## src/rtl/uart_rx_tx.sv

```systemverilog
// rtl/uart_rx_tx.sv - 8N1 UART receiver and transmitter with independent FSMs
`timescale 1ns/1ps
module uart_rx_tx #(
  parameter int CLKS_PER_BIT = 217
) (
  input  logic       i_Clock,
  input  logic       i_Reset,
  input  logic       i_RX_Serial,
  output logic [7:0] o_RX_Byte,
  output logic       o_RX_DV,
  input  logic       i_TX_DV,
  input  logic [7:0] i_TX_Byte,
  output logic       o_TX_Serial,
  output logic       o_TX_Active,
  output logic       o_TX_Done
);

  localparam int CW = (CLKS_PER_BIT > 1) ? $clog2(CLKS_PER_BIT) : 1;
  localparam logic [CW-1:0] LAST = CW'(CLKS_PER_BIT - 1);
  localparam logic [CW-1:0] HALF = CW'((CLKS_PER_BIT - 1) / 2);

  typedef enum logic [2:0] {S_IDLE, S_START, S_DATA, S_STOP, S_CLEANUP} state_t;

  logic rx_meta, rx_sync;

  state_t          rx_state, rx_state_n;
  logic [CW-1:0]   rx_cnt, rx_cnt_n;
  logic [2:0]      rx_idx, rx_idx_n;
  logic [7:0]      rx_byte_n;
  logic            rx_dv_n;

  state_t          tx_state, tx_state_n;
  logic [CW-1:0]   tx_cnt, tx_cnt_n;
  logic [2:0]      tx_idx, tx_idx_n;
  logic [7:0]      tx_data, tx_data_n;
  logic            tx_serial_n, tx_active_n, tx_done_n;

  // Synchronizer idles high so reset never looks like a start bit
  always_ff @(posedge i_Clock or posedge i_Reset) begin
    if (i_Reset) begin
      rx_meta <= 1'b1;
      rx_sync <= 1'b1;
    end else begin
      rx_meta <= i_RX_Serial;
      rx_sync <= rx_meta;
    end
  end

  always_ff @(posedge i_Clock or posedge i_Reset) begin
    if (i_Reset) begin
      rx_state  <= S_IDLE;
      rx_cnt    <= '0;
      rx_idx    <= '0;
      o_RX_Byte <= 8'h00;
      o_RX_DV   <= 1'b0;
    end else begin
      rx_state  <= rx_state_n;
      rx_cnt    <= rx_cnt_n;
      rx_idx    <= rx_idx_n;
      o_RX_Byte <= rx_byte_n;
      o_RX_DV   <= rx_dv_n;
    end
  end

  always_comb begin
    rx_state_n = rx_state;
    rx_cnt_n   = rx_cnt;
    rx_idx_n   = rx_idx;
    rx_byte_n  = o_RX_Byte;
    rx_dv_n    = 1'b0;
    case (rx_state)
      S_IDLE: begin
        rx_cnt_n = '0;
        rx_idx_n = '0;
        if (!rx_sync) rx_state_n = S_START;
      end
      S_START: begin
        if (rx_cnt == HALF) begin
          rx_cnt_n   = '0;
          rx_state_n = rx_sync ? S_IDLE : S_DATA;
        end else begin
          rx_cnt_n = rx_cnt + CW'(1);
        end
      end
      S_DATA: begin
        if (rx_cnt < LAST) begin
          rx_cnt_n = rx_cnt + CW'(1);
        end else begin
          rx_cnt_n          = '0;
          rx_byte_n[rx_idx] = rx_sync;
          if (rx_idx == 3'd7) begin
            rx_idx_n   = '0;
            rx_state_n = S_STOP;
          end else begin
            rx_idx_n = rx_idx + 3'd1;
          end
        end
      end
      S_STOP: begin
        if (rx_cnt < LAST) begin
          rx_cnt_n = rx_cnt + CW'(1);
        end else begin
          rx_cnt_n   = '0;
          rx_dv_n    = 1'b1;
          rx_state_n = S_CLEANUP;
        end
      end
      S_CLEANUP: rx_state_n = S_IDLE;
      default:   rx_state_n = S_IDLE;
    endcase
  end

  always_ff @(posedge i_Clock or posedge i_Reset) begin
    if (i_Reset) begin
      tx_state    <= S_IDLE;
      tx_cnt      <= '0;
      tx_idx      <= '0;
      tx_data     <= 8'h00;
      o_TX_Serial <= 1'b1;
      o_TX_Active <= 1'b0;
      o_TX_Done   <= 1'b0;
    end else begin
      tx_state    <= tx_state_n;
      tx_cnt      <= tx_cnt_n;
      tx_idx      <= tx_idx_n;
      tx_data     <= tx_data_n;
      o_TX_Serial <= tx_serial_n;
      o_TX_Active <= tx_active_n;
      o_TX_Done   <= tx_done_n;
    end
  end

  // Line level is registered, so every level shows one clock after its state
  always_comb begin
    tx_state_n  = tx_state;
    tx_cnt_n    = tx_cnt;
    tx_idx_n    = tx_idx;
    tx_data_n   = tx_data;
    tx_serial_n = 1'b1;
    tx_active_n = o_TX_Active;
    tx_done_n   = 1'b0;
    case (tx_state)
      S_IDLE: begin
        tx_cnt_n    = '0;
        tx_idx_n    = '0;
        tx_active_n = 1'b0;
        if (i_TX_DV) begin
          tx_data_n   = i_TX_Byte;
          tx_active_n = 1'b1;
          tx_state_n  = S_START;
        end
      end
      S_START: begin
        tx_serial_n = 1'b0;
        if (tx_cnt < LAST) begin
          tx_cnt_n = tx_cnt + CW'(1);
        end else begin
          tx_cnt_n   = '0;
          tx_state_n = S_DATA;
        end
      end
      S_DATA: begin
        tx_serial_n = tx_data[tx_idx];
        if (tx_cnt < LAST) begin
          tx_cnt_n = tx_cnt + CW'(1);
        end else begin
          tx_cnt_n = '0;
          if (tx_idx == 3'd7) begin
            tx_idx_n   = '0;
            tx_state_n = S_STOP;
          end else begin
            tx_idx_n = tx_idx + 3'd1;
          end
        end
      end
      S_STOP: begin
        tx_serial_n = 1'b1;
        if (tx_cnt < LAST) begin
          tx_cnt_n = tx_cnt + CW'(1);
        end else begin
          tx_cnt_n    = '0;
          tx_done_n   = 1'b1;
          tx_active_n = 1'b0;
          tx_state_n  = S_CLEANUP;
        end
      end
      S_CLEANUP: tx_state_n = S_IDLE;
      default:   tx_state_n = S_IDLE;
    endcase
  end

endmodule

```

## config.mk

```make
export PLATFORM = ihp-sg13g2
export DESIGN_NAME = uart_rx_tx
export DESIGN_NICKNAME = d
export VERILOG_FILES = /design/src/rtl/uart_rx_tx.sv
export SDC_FILE = /design/constraint.sdc
export NUM_CORES = 1
export LEC_CHECK = 0
export ABC_AREA = 1
export BUFFER_PORTS_ARGS = -buffer_cell sg13g2_buf_2
export CAP_MARGIN = 10
export CORE_MARGIN = 30
export CORE_UTILIZATION = 45
export CTS_CLUSTER_SIZE = 4
export DETAILED_ROUTE_END_ITERATION = 8
export MAX_ROUTING_LAYER = Metal4
export PLACE_DENSITY_LB_ADDON = 0.1
export SYNTH_ARGS = -nofsm -noshare
export SYNTH_HDL_FRONTEND = slang
export SYNTH_SLANG_ARGS = --single-unit
```

## constraint.sdc

```tcl
create_clock -name i_Clock -period 3.6 [get_ports i_Clock]
set_input_delay 0.72 -clock i_Clock [delete_from_list [all_inputs] [get_ports i_Clock]]
set_output_delay 0.72 -clock i_Clock [all_outputs]
set_load 0.03 [all_outputs]
```

* After elaboration in Yosys (flattened, before gate mapping)
Cells that the tools add are included.
** Word-level totals
- Register bits :: 50
- Bits of input ports :: 12
- Output and inout bits :: 12
- Logic and storage cells :: 97
** Cells by class
- Add/sub/neg operators :: 4
- Magnitude comparators :: 5
- Equality and inequality tests :: 19
- Multiplexer cells :: 37
- Bitwise logic cells :: 1
- Reductions and logical operators :: 17
** Operators with widths (number)
- 3-bit two-way mux :: 14
- 8-bit two-way mux :: 3
- 3-bit case mux with 4 select lines :: 2
- 8-bit case mux with 3 select lines :: 1
- 2-bit != test, second input constant :: 10
- 8-bit by 1-bit adder with 8-bit output, second input constant :: 2
- 8-bit less-than comparator, second input constant :: 2
- 8-bit case mux with 2 select lines :: 1
- 3-bit by 2-bit equality test with 1-bit output, second input constant :: 4
- 3-bit case mux with 2 select lines :: 2
- 2-bit AND reduction :: 5
- 5-bit AND reduction :: 2
- 8-bit bitwise mux :: 1
- 8-bit by 7-bit equality test with 1-bit output, second input constant :: 1
- 3-bit by 4-bit less-than comparator with 1-bit output, second input constant :: 2
- 1-bit two-way mux :: 8
- 2-bit nonzero test :: 4
- 3-bit by 1-bit adder with 3-bit output, second input constant :: 2
- 3-bit by 1-bit equality test with 1-bit output, second input constant :: 2
- 3-bit equality test, second input constant :: 2
- 3-bit logical NOT :: 2
- 1-bit case mux with 2 select lines :: 2
- 1-bit binary-select mux with 3-bit select :: 1
- 1-bit demux with 3-bit select :: 1
- 7 further kinds :: 7

* Longest topological paths before layout
Gate-level depths: netlist (run 1).
- Word-level depth :: 5
- Depth in mapped cells :: 9
- Depth with buffers taken out :: 9

* Worst setup path after synthesis (run 1)
OpenSTA, ideal clock, no wires.
- Path kind :: input to register
- Start point :: input port i_TX_DV
- End point :: register tx_state[0]
- Setup time :: 0.119 ns
- Arrival :: 0.982 ns
- Setup slack :: 2.499 ns
- Cell stages on the path :: 5
- Cells stage by stage :: inv_1 > a22oi_1 > nand2_1 > nand2_1 > nand2_1
** Between the ends
- Longest elaborated chain between the ends :: 2
** RTL lines
- start: declaration :: line 11 : input logic i_TX_DV,
- 2-bit != test (no source line)
- 5-bit AND reduction (no source line)
- end signal: assignment :: line 123 : tx_state <= tx_state_n;
- end: declaration :: line 32 : state_t tx_state, tx_state_n;
Every way passes these cells.
A chain may end at the register's enable or synchronous reset.

==> results.yml, run 1 <==
route:
  routed_wirelength_um: 6470
  routedWlPerCell_um: 19.7
  drt_iter0_markers: 64
  wl_metal2_um: 3610
  wl_metal3_um: 2830
  postRouteAntennaNets: 0
  vias_per_cell: 5.48
  route.detailed.drc: 0
  wl_metal4_um: 24
  firstDrtPassIters: 4
  vias: 1796
worst_setup_path:
  crit_top_cell: "buf_1"
  crit_type: "in -> async"
  critPathMaxStageDelay_ns: 0.22
  worst-endpoint-arrival_ns: 1.50
  crit_fanout: 8
  critPathSlowestCell: "buf_1"
  startpoint_type: "primary input"
  crit_chain: "buf_2 > inv_1 > buf_1 > buf_1 > buf_1"
  crit_required_ns: 3.67
  cp-end-kind: "asynchronous set/reset pin"
yosys:
  synth_top_cell_by_area: "dfrbpq_1"
  ys.flop_type: "dfrbpq_1"
  avgSynthCellArea_um2: 15.7
  yosysMostFrequentCell: "nand2_1"
  syn-cell-area_mm2: 0.00445
  ys_seq_area_frac: 0.550
  yosys_warnings: 1
  synth_top_area_frac: 0.550
  synth.distinct_cells: 27
  synth_area_leaders: "dfrbpq_1 (55%), nand2_1 (11%), inv_1 (4.4%), nor2_1 (3.9%), a21oi_1 (3.5%)"
  ys_ff_latch: 50
  synthCells: 283
  synthTopCellsByCount: "nand2_1 (67), dfrbpq_1 (50), inv_1 (36)"
  syn_nets: 295
power_and_ir_drop:
  p_clk_frac: 0.194
  internal-power_mw: 0.906
  power.density_mw_per_mm2: 229
  seqPwrFrac: 0.708
  switching_power_mw: 0.204
  p_total_mw: 1.11
  sw_frac_of_total: 0.184
  vdd_drop_max_mv: 1.18
  p_leak_nw: 321
  power_frac_comb: 0.098
layout:
  nets: 336
  final_cell_area_mm2: 0.00485
  syn2layout_area_growth_pct: 8.96
  final_cells: 328
  n_antenna_cell: 0
  fin_util: 0.499
  drive_gt1_frac: 0.171
  fillers: 581
global_route:
  grt_pass1_vias: 1860
  grt_overflow: 0
  grt_pass1_wl_um: 10700
  grtUsagemetal2: 0.0946
  top_usage_layer: "Metal2"
  global_route.usage.metal4: 0
  metal3_usage: 0.0565
  antenna_found_initial: 0
  grtUsageTotal: 0.0509
  grt_max_degree: 9
timing:
  post-route-period-util: 0.398
  max-slew-margin-rel: 0.914
  drv_fanout: 0
  timing.hold.ws_ns: 0.199
  setup_violations: 0
  hold_viol: 0
  fmax_ghz: 0.697
  drv_slew: 0
  worst_slack_ns: 2.17
  skew_ns: 0.00333
  period_needed_ns: 1.43
  worst_pin_slew_ns: 0.215
  fin_tns_setup_ns: 0
  rsz0062_at_grt: "no"
place:
  pre_cts_ws_ns: 1.89
  placedCellCount: 313
  dpl_cell_area_mm2: 0.00469
  numPortBuffers: 23
  gp_congestion: 0.581
  hpwl_um: 5060
clock_tree:
  clk_pin_slew_ns: 0.05
  cts_tree: "done"
  h-tree-depth: 3
  cts_root_buf: "buf_4"
  cts_sinks: 50
  cts_resized: 0
  clk_latency_ns: 0.23
  cts_made_buffers: 9
  cts_hold_buffers: 0
  cts_setup_buffers: 0
  cts_buffer_depth: 2
floorplan:
  tap_cells: 0
  die_width_um: 159
  io_pins: 24
  die_h_um: 159
  placementRows: 26
  coreArea_mm2: 0.00972
  dieArea_mm2: 0.0254
  start_util: 0.458
job:
  cap_violations: 0
hold_path:
  min_path_type: "reg -> reg"
outcome:
  status: "complete, no violations"
-- logic make-up after synthesis --
logic type,synth area share
simple gates,0.267
flops,0.550
buf+inv,0.0631
compound gates,0.0786
mux,0.0285
xor+xnor,0.0130
-- layout by cell type, fill, tap and decap left out, drive strengths merged --
| master | instances |
|---|---|
| a21oi | 18 |
| xor2 | 1 |
| nor2b | 2 |
| a21o | 2 |
| nor3 | 10 |
| mux2 | 7 |
| o21ai | 16 |
| nand2 | 76 |
| nor2 | 31 |
| and3 | 1 |
| inv | 46 |
| dfrbpq | 50 |
| xnor2 | 3 |
| nand4 | 2 |
| buf | 41 |
| nand3 | 17 |
| nand2b | 4 |
| a22oi | 1 |
-- flip-flops by register name, indices dropped and copies added (netlist names), 3 cells and up --
name	cells
rx_state	3
rx_idx	3
rx_cnt	8
tx_data	8
tx_state	3
tx_idx	3
tx_cnt	8
o_RX_Byte	8
-- final cells by class --
cell class	instances	area, µm²	area share
clock inverter	6	32.7	0.00673
sequential	50	2450	0.505
clock buffer	9	131	0.0269
timing repair buffer	32	274	0.0564
multi-input combinational	191	1720	0.355
inverter	40	243	0.0501
-- final timing paths --
| check | cells after the start | slack [ns] | end | startpoint |
|---|---|---|---|---|
| setup / recovery | 5 | 2.17 | tx_idx[2] | i_Reset |
| hold / removal | 0 | 0.20 | rx_sync | rx_meta |
| setup reg to reg | 6 | 2.49 | tx_data[5] | tx_state[2] |
| hold reg to reg | 0 | 0.20 | rx_sync | rx_meta |
| max in group i_Clock | 1 | 2.32 | o_TX_Active | o_TX_Active |
| min in group asynchronous | 2 | 0.74 | rx_sync | i_Reset |
-- layer usage --
metal	vias up	share of wire
Metal1	1027	-
Metal2	756	0.56
Metal3	13	0.44
Metal4	0	0.0037
Metal5	-	0
-- power groups by stage --
stage	Clock [mW]	Combinational (mW)	Sequential [mW]
after floorplan	0	0.0864	0.794
after global placement	0	0.111	0.796
after CTS	0.226	0.111	0.785
after detailed placement	0	0.111	0.796
final	0.215	0.109	0.786
after global routing	0.249	0.128	0.787
-- worst max-delay path, delay by kind of cell --
kind     cells  cell delay [ns]
buf+inv      5             0.79
(Power assumes the default switching activity.)
==> run 2: changes to the inputs <==
--- a/config.mk
+++ b/config.mk
@@ -5,7 +5,7 @@
 export SDC_FILE = /design/constraint.sdc
 export NUM_CORES = 1
 export LEC_CHECK = 0
-export ABC_AREA = 1
+export ABC_AREA = 0
 export BUFFER_PORTS_ARGS = -buffer_cell sg13g2_buf_2
 export CAP_MARGIN = 10
 export CORE_MARGIN = 30
==> constraint.sdc (replaced) <==
create_clock -name i_Clock -period 1.15 [get_ports i_Clock]
set_input_delay 0.23 -clock i_Clock [delete_from_list [all_inputs] [get_ports i_Clock]]
set_output_delay 0.23 -clock i_Clock [all_outputs]
set_load 0.03 [all_outputs]
==> results.yml, run 2 <==
yosys:
  syn-cell-area_mm2: 0.00442
  synthTopCellsByCount: "dfrbpq_1 (50), nor2_1 (22), inv_1 (18), mux2_1 (18), nor3_1 (17)"
  avgSynthCellArea_um2: 18.7
  synth_xor_area_frac: 0.0460
  synth_compound_area_frac: 0.0591
  yosysMostFrequentCell: "dfrbpq_1"
  syn_nets: 248
  ys_seq_area_frac: 0.554
  synth_top_area_frac: 0.554
  ys.flop_type: "dfrbpq_1"
  yosys_warnings: 1
  synth_area_leaders: "dfrbpq_1 (55%), mux2_1 (7.4%), nor2_1 (3.6%), xnor2_1 (3.6%), nor3_1 (3.5%)"
  synthSimpleGateAreaFrac: 0.196
  synth_top_cell_by_area: "dfrbpq_1"
  ys_ff_latch: 50
  synth_comb_area_leader: "simple AND/OR/NAND/NOR gates"
  synthCells: 236
  synth.distinct_cells: 33
  synth_mux_area_frac: 0.0912
worst_setup_path:
  worst-endpoint-arrival_ns: 1.19
  r2r_slack_ns: 0.07
  r2r_end: "o_RX_Byte[0]"
  reg2regPathDepth: 5
  startpoint: "rx_cnt[3]"
  timing.rr.start: "rx_cnt[3]"
  crit_type: "reg -> reg"
  startpoint_type: "register"
  cp-end-kind: "register"
  crit_required_ns: 1.26
  crit_fanout: 6
place:
  dpl_cell_area_mm2: 0.00470
  placedCellCount: 273
  hpwl_um: 5130
  numPortBuffers: 23
  gp_congestion: 0.597
clock_tree:
  cts_tree: "done"
  cts_hold_buffers: 0
  clk_pin_slew_ns: 0.05
  h-tree-depth: 3
  cts_resized: 0
  cts_made_buffers: 9
  clk_latency_ns: 0.23
  cts_setup_buffers: 0
  cts_sinks: 50
  cts_root_buf: "buf_4"
  cts_buffer_depth: 2
power_and_ir_drop:
  vdd_drop_max_mv: 5.99
  power.density_mw_per_mm2: 870
  p_clk_frac: 0.160
  p_total_mw: 4.24
  internal-power_mw: 3.34
  sw_frac_of_total: 0.212
  power_frac_comb: 0.158
  p_leak_nw: 319
  switching_power_mw: 0.900
  seqPwrFrac: 0.682
timing:
  max-slew-margin-rel: 0.904
  worst_pin_slew_ns: 0.241
  period_needed_ns: 1.08
  post-route-period-util: 0.938
  hold_viol: 0
  rsz0062_at_grt: "no"
  setup_violations: 0
  skew_ns: 0.00719
  fin_tns_setup_ns: 0
  drv_fanout: 0
  drv_slew: 0
  timing.hold.ws_ns: 0.112
  fmax_ghz: 0.927
layout:
  drive_gt1_frac: 0.152
  final_cell_mix: "dfrbpq_1 (50), buf_2 (26), inv_1 (23)"
  final_common_cell: "dfrbpq_1"
  nets: 297
  final_cell_area_mm2: 0.00488
  n_antenna_cell: 0
  syn2layout_area_growth_pct: 10.4
  final_cells: 289
floorplan:
  die_h_um: 159
  start_util: 0.457
  tap_cells: 0
  die_width_um: 159
  io_pins: 24
  placementRows: 26
  coreArea_mm2: 0.00967
  dieArea_mm2: 0.0253
route:
  postRouteAntennaNets: 0
  firstDrtPassIters: 4
  vias_per_cell: 5.99
  highest-signal-layer: "Metal4"
  drt_iter0_markers: 63
  vias: 1732
  wl_metal3_um: 3270
  route.detailed.drc: 0
  wl_metal4_um: 34
  wl_metal2_um: 3310
  routed_wirelength_um: 6620
  routedWlPerCell_um: 22.9
global_route:
  grt_pass1_wl_um: 10800
  antenna_found_initial: 0
  grt_pass1_vias: 1885
  grt_max_degree: 9
  grt_overflow: 0
  grtUsageTotal: 0.0505
job:
  cap_violations: 0
hold_path:
  holdPathEnd: "rx_meta"
  hold_start: "i_RX_Serial"
  hold_path_depth: 2
  min_path_type: "in -> reg"
outcome:
  status: "complete, no violations"
[run 2: critical path, stage by stage (launching register included)]
cell and delay [ns]:
dfrbpq_1 0.23, a21o_2 0.16, nand3_1 0.11, buf_4 0.11, nor4_1 0.16, mux2_1 0.19
[run 2: worst max-delay path by stage]
stage / to / slack (ns) / cells past startpoint
after detailed placement: o_RX_Byte[1] / 0.09 / 4
after floorplan: o_RX_Byte[0] / 0.14 / 6
after global routing: o_RX_Byte[3] / 0.005 / 4
after CTS: o_RX_Byte[0] / 0.06 / 4
final: o_RX_Byte[0] / 0.07 / 5
after global placement: o_RX_Byte[0] / 0.11 / 4
[run 2: power groups by stage]
stage	registers [mW]	logic, mW	clock network [mW]
floorplan	2.91	0.474	0
global placement	2.93	0.674	0
CTS	2.90	0.681	0.709
finish	2.89	0.670	0.680
global route	2.92	0.769	0.768
detailed placement	2.93	0.675	0
[run 2: metal layers]
layer | GRT usage | up-vias
Metal5 | - | -
Metal4 | 0 | 0
Metal3 | 0.0648 | 8
Metal2 | 0.0827 | 760
Metal1 | - | 964
[run 2: stage by stage]
stage                     utilization  worst slack, ns
after floorplan                     -            0.140
after global routing            0.505          0.00468
after detailed placement        0.486           0.0885
after global placement          0.486            0.108
after CTS                       0.503           0.0624
final                           0.505           0.0709
[run 2: cell type report]
class / instances / area, µm²
multi-input combinational: 157 / 1730
fill: 561 / 4790
timing repair buffer: 48 / 426
inverter: 19 / 107
sequential: 50 / 2450
clock inverter: 6 / 32.7
clock buffer: 9 / 131
[run 2: cells by family (layout without fill, tap and decap cells)]
group / after synthesis / after routing
flops: 50 / 50
mux: 20 / 20
compound gates: 26 / 26
xor+xnor: 14 / 14
simple gates: 97 / 97
buf+inv: 29 / 82
==> run 3: changes to the inputs <==
--- a/config.mk
+++ b/config.mk
@@ -13,7 +13,7 @@
 export CTS_CLUSTER_SIZE = 4
 export DETAILED_ROUTE_END_ITERATION = 8
 export MAX_ROUTING_LAYER = Metal4
-export PLACE_DENSITY_LB_ADDON = 0.1
+export PLACE_DENSITY = 0.68
 export SYNTH_ARGS = -nofsm -noshare
 export SYNTH_HDL_FRONTEND = slang
 export SYNTH_SLANG_ARGS = --single-unit
==> results.yml, run 3 (synthesis results as in run 2) <==
worst_setup_path:
  critPathMaxStageDelay_ns: 0.23
  crit_required_ns: 1.27
  r2r_slack_ns: 0.10
  crit_type: "reg -> reg"
  reg2regPathDepth: 5
  startpoint_type: "register"
  timing.rr.start: "rx_cnt[4]"
  crit_fanout: 6
  critPathSlowestCell: "dfrbpq_2"
  cp-end-kind: "register"
  worst-endpoint-arrival_ns: 1.16
  r2r_end: "o_RX_Byte[0]"
  crit_chain: "a21o_2 > nand3_1 > buf_4 > nor4_1 > mux2_1"
route:
  vias_per_cell: 5.99
  vias: 1730
  routedWlPerCell_um: 22.4
  drt_iter0_markers: 99
  firstDrtPassIters: 4
  routed_wirelength_um: 6470
  postRouteAntennaNets: 0
  wl_metal3_um: 3120
  route.detailed.drc: 0
  wl_metal4_um: 90
  wl_metal2_um: 3260
place:
  placedCellCount: 273
  hpwl_um: 5020
  gp_congestion: 0.612
  numPortBuffers: 23
  pre_cts_ws_ns: 0.0347
  dpl_cell_area_mm2: 0.00468
clock_tree:
  cts_made_buffers: 9
  clk_latency_ns: 0.24
  clk_pin_slew_ns: 0.05
  cts_hold_buffers: 0
  cts_root_buf: "buf_4"
  cts_buffer_depth: 2
  h-tree-depth: 3
  cts_tree: "done"
  cts_sinks: 50
timing:
  fmax_ghz: 0.956
  setup_violations: 0
  period_needed_ns: 1.05
  worst_slack_ns: 0.104
  skew_ns: 0.00906
  timing.hold.ws_ns: 0.101
  drv_slew: 0
  max-slew-margin-rel: 0.896
  drv_fanout: 0
  hold_viol: 0
  fin_tns_setup_ns: 0
  post-route-period-util: 0.909
  worst_pin_slew_ns: 0.262
  rsz0062_at_grt: "no"
global_route:
  grt_pass1_vias: 1811
  grtUsageTotal: 0.0501
  grt_max_degree: 9
  grt_overflow: 0
  antenna_found_initial: 0
  grt_pass1_wl_um: 10600
floorplan:
  die_h_um: 159
  start_util: 0.457
  io_pins: 24
  dieArea_mm2: 0.0253
  placementRows: 26
  die_width_um: 159
  tap_cells: 0
  coreArea_mm2: 0.00967
layout:
  syn2layout_area_growth_pct: 9.90
  drive_gt1_frac: 0.145
  fin_util: 0.502
  final_cells: 289
  n_antenna_cell: 0
  nets: 297
  final_common_cell: "dfrbpq_1"
  final_cell_area_mm2: 0.00486
  final_cell_mix: "dfrbpq_1 (49), buf_2 (25), inv_1 (23)"
hold_path:
  min_path_type: "in -> reg"
  holdPathEnd: "rx_meta"
  hold_path_depth: 2
  hold_start: "i_RX_Serial"
power_and_ir_drop:
  p_leak_nw: 321
  vdd_drop_max_mv: 5.08
  power.density_mw_per_mm2: 874
  p_total_mw: 4.24
job:
  cap_violations: 0
outcome:
  status: "complete, no violations"
==> run 3: changes by cell type in the layout (fill, tap and decap cells not counted) <==
cell,previous run,this run
buf_1,19,22
buf_8,1,0
dfrbpq_2,0,1
dfrbpq_1,50,49
buf_2,26,25
buf_4,11,10
==> run 3: where the power goes <==
part | internal, mW | switching (mW)
Clock | 0.304 | 0.376
Sequential | 2.74 | 0.168
Combinational | 0.299 | 0.359
==> run 3: worst max-delay path by stage <==
stage	startpoint	to	slack, ns	depth (start not counted)
floorplan	rx_cnt[6]	o_RX_Byte[0]	0.14	6
global placement	rx_cnt[4]	o_RX_Byte[1]	0.08	4
detailed placement	rx_cnt[4]	o_RX_Byte[1]	0.03	4
CTS	rx_cnt[4]	o_RX_Byte[1]	0.01	4
global route	rx_cnt[3]	o_RX_Byte[1]	0.05	5
finish	rx_cnt[4]	o_RX_Byte[0]	0.10	5
==> run 3: timing repair <==
action,in CTS,in global routing
resized for setup,0,1
endpoints found under the setup margin,0,6
setup buffers,0,1
endpoints found under the hold margin,0,0
==> run 3: final cells by class <==
class	instances	area, µm²
clock buffer	9	131
clock inverter	6	32.7
fill	564	4820
inverter	19	107
multi-input combinational	157	1730
sequential	50	2450
timing repair buffer	48	401
==> run 3: routing by layer <==
layer	vias to the layer above	global-route usage	part of all wire
Metal1	956	-	-
Metal4	0	0	0.014
Metal2	753	0.0854	0.50
Metal3	21	0.0615	0.48
Metal5	-	-	0
==> run 3: worst max-delay path, delay by kind of cell (launching register included) <==
| family | cells | cell delay, ns |
|---|---|---|
| buffers and inverters | 1 | 0.10 |
| muxes | 1 | 0.19 |
| AOI/OAI and AO/OA | 1 | 0.15 |
| DFF | 1 | 0.23 |
| and+or+nand+nor | 2 | 0.25 |
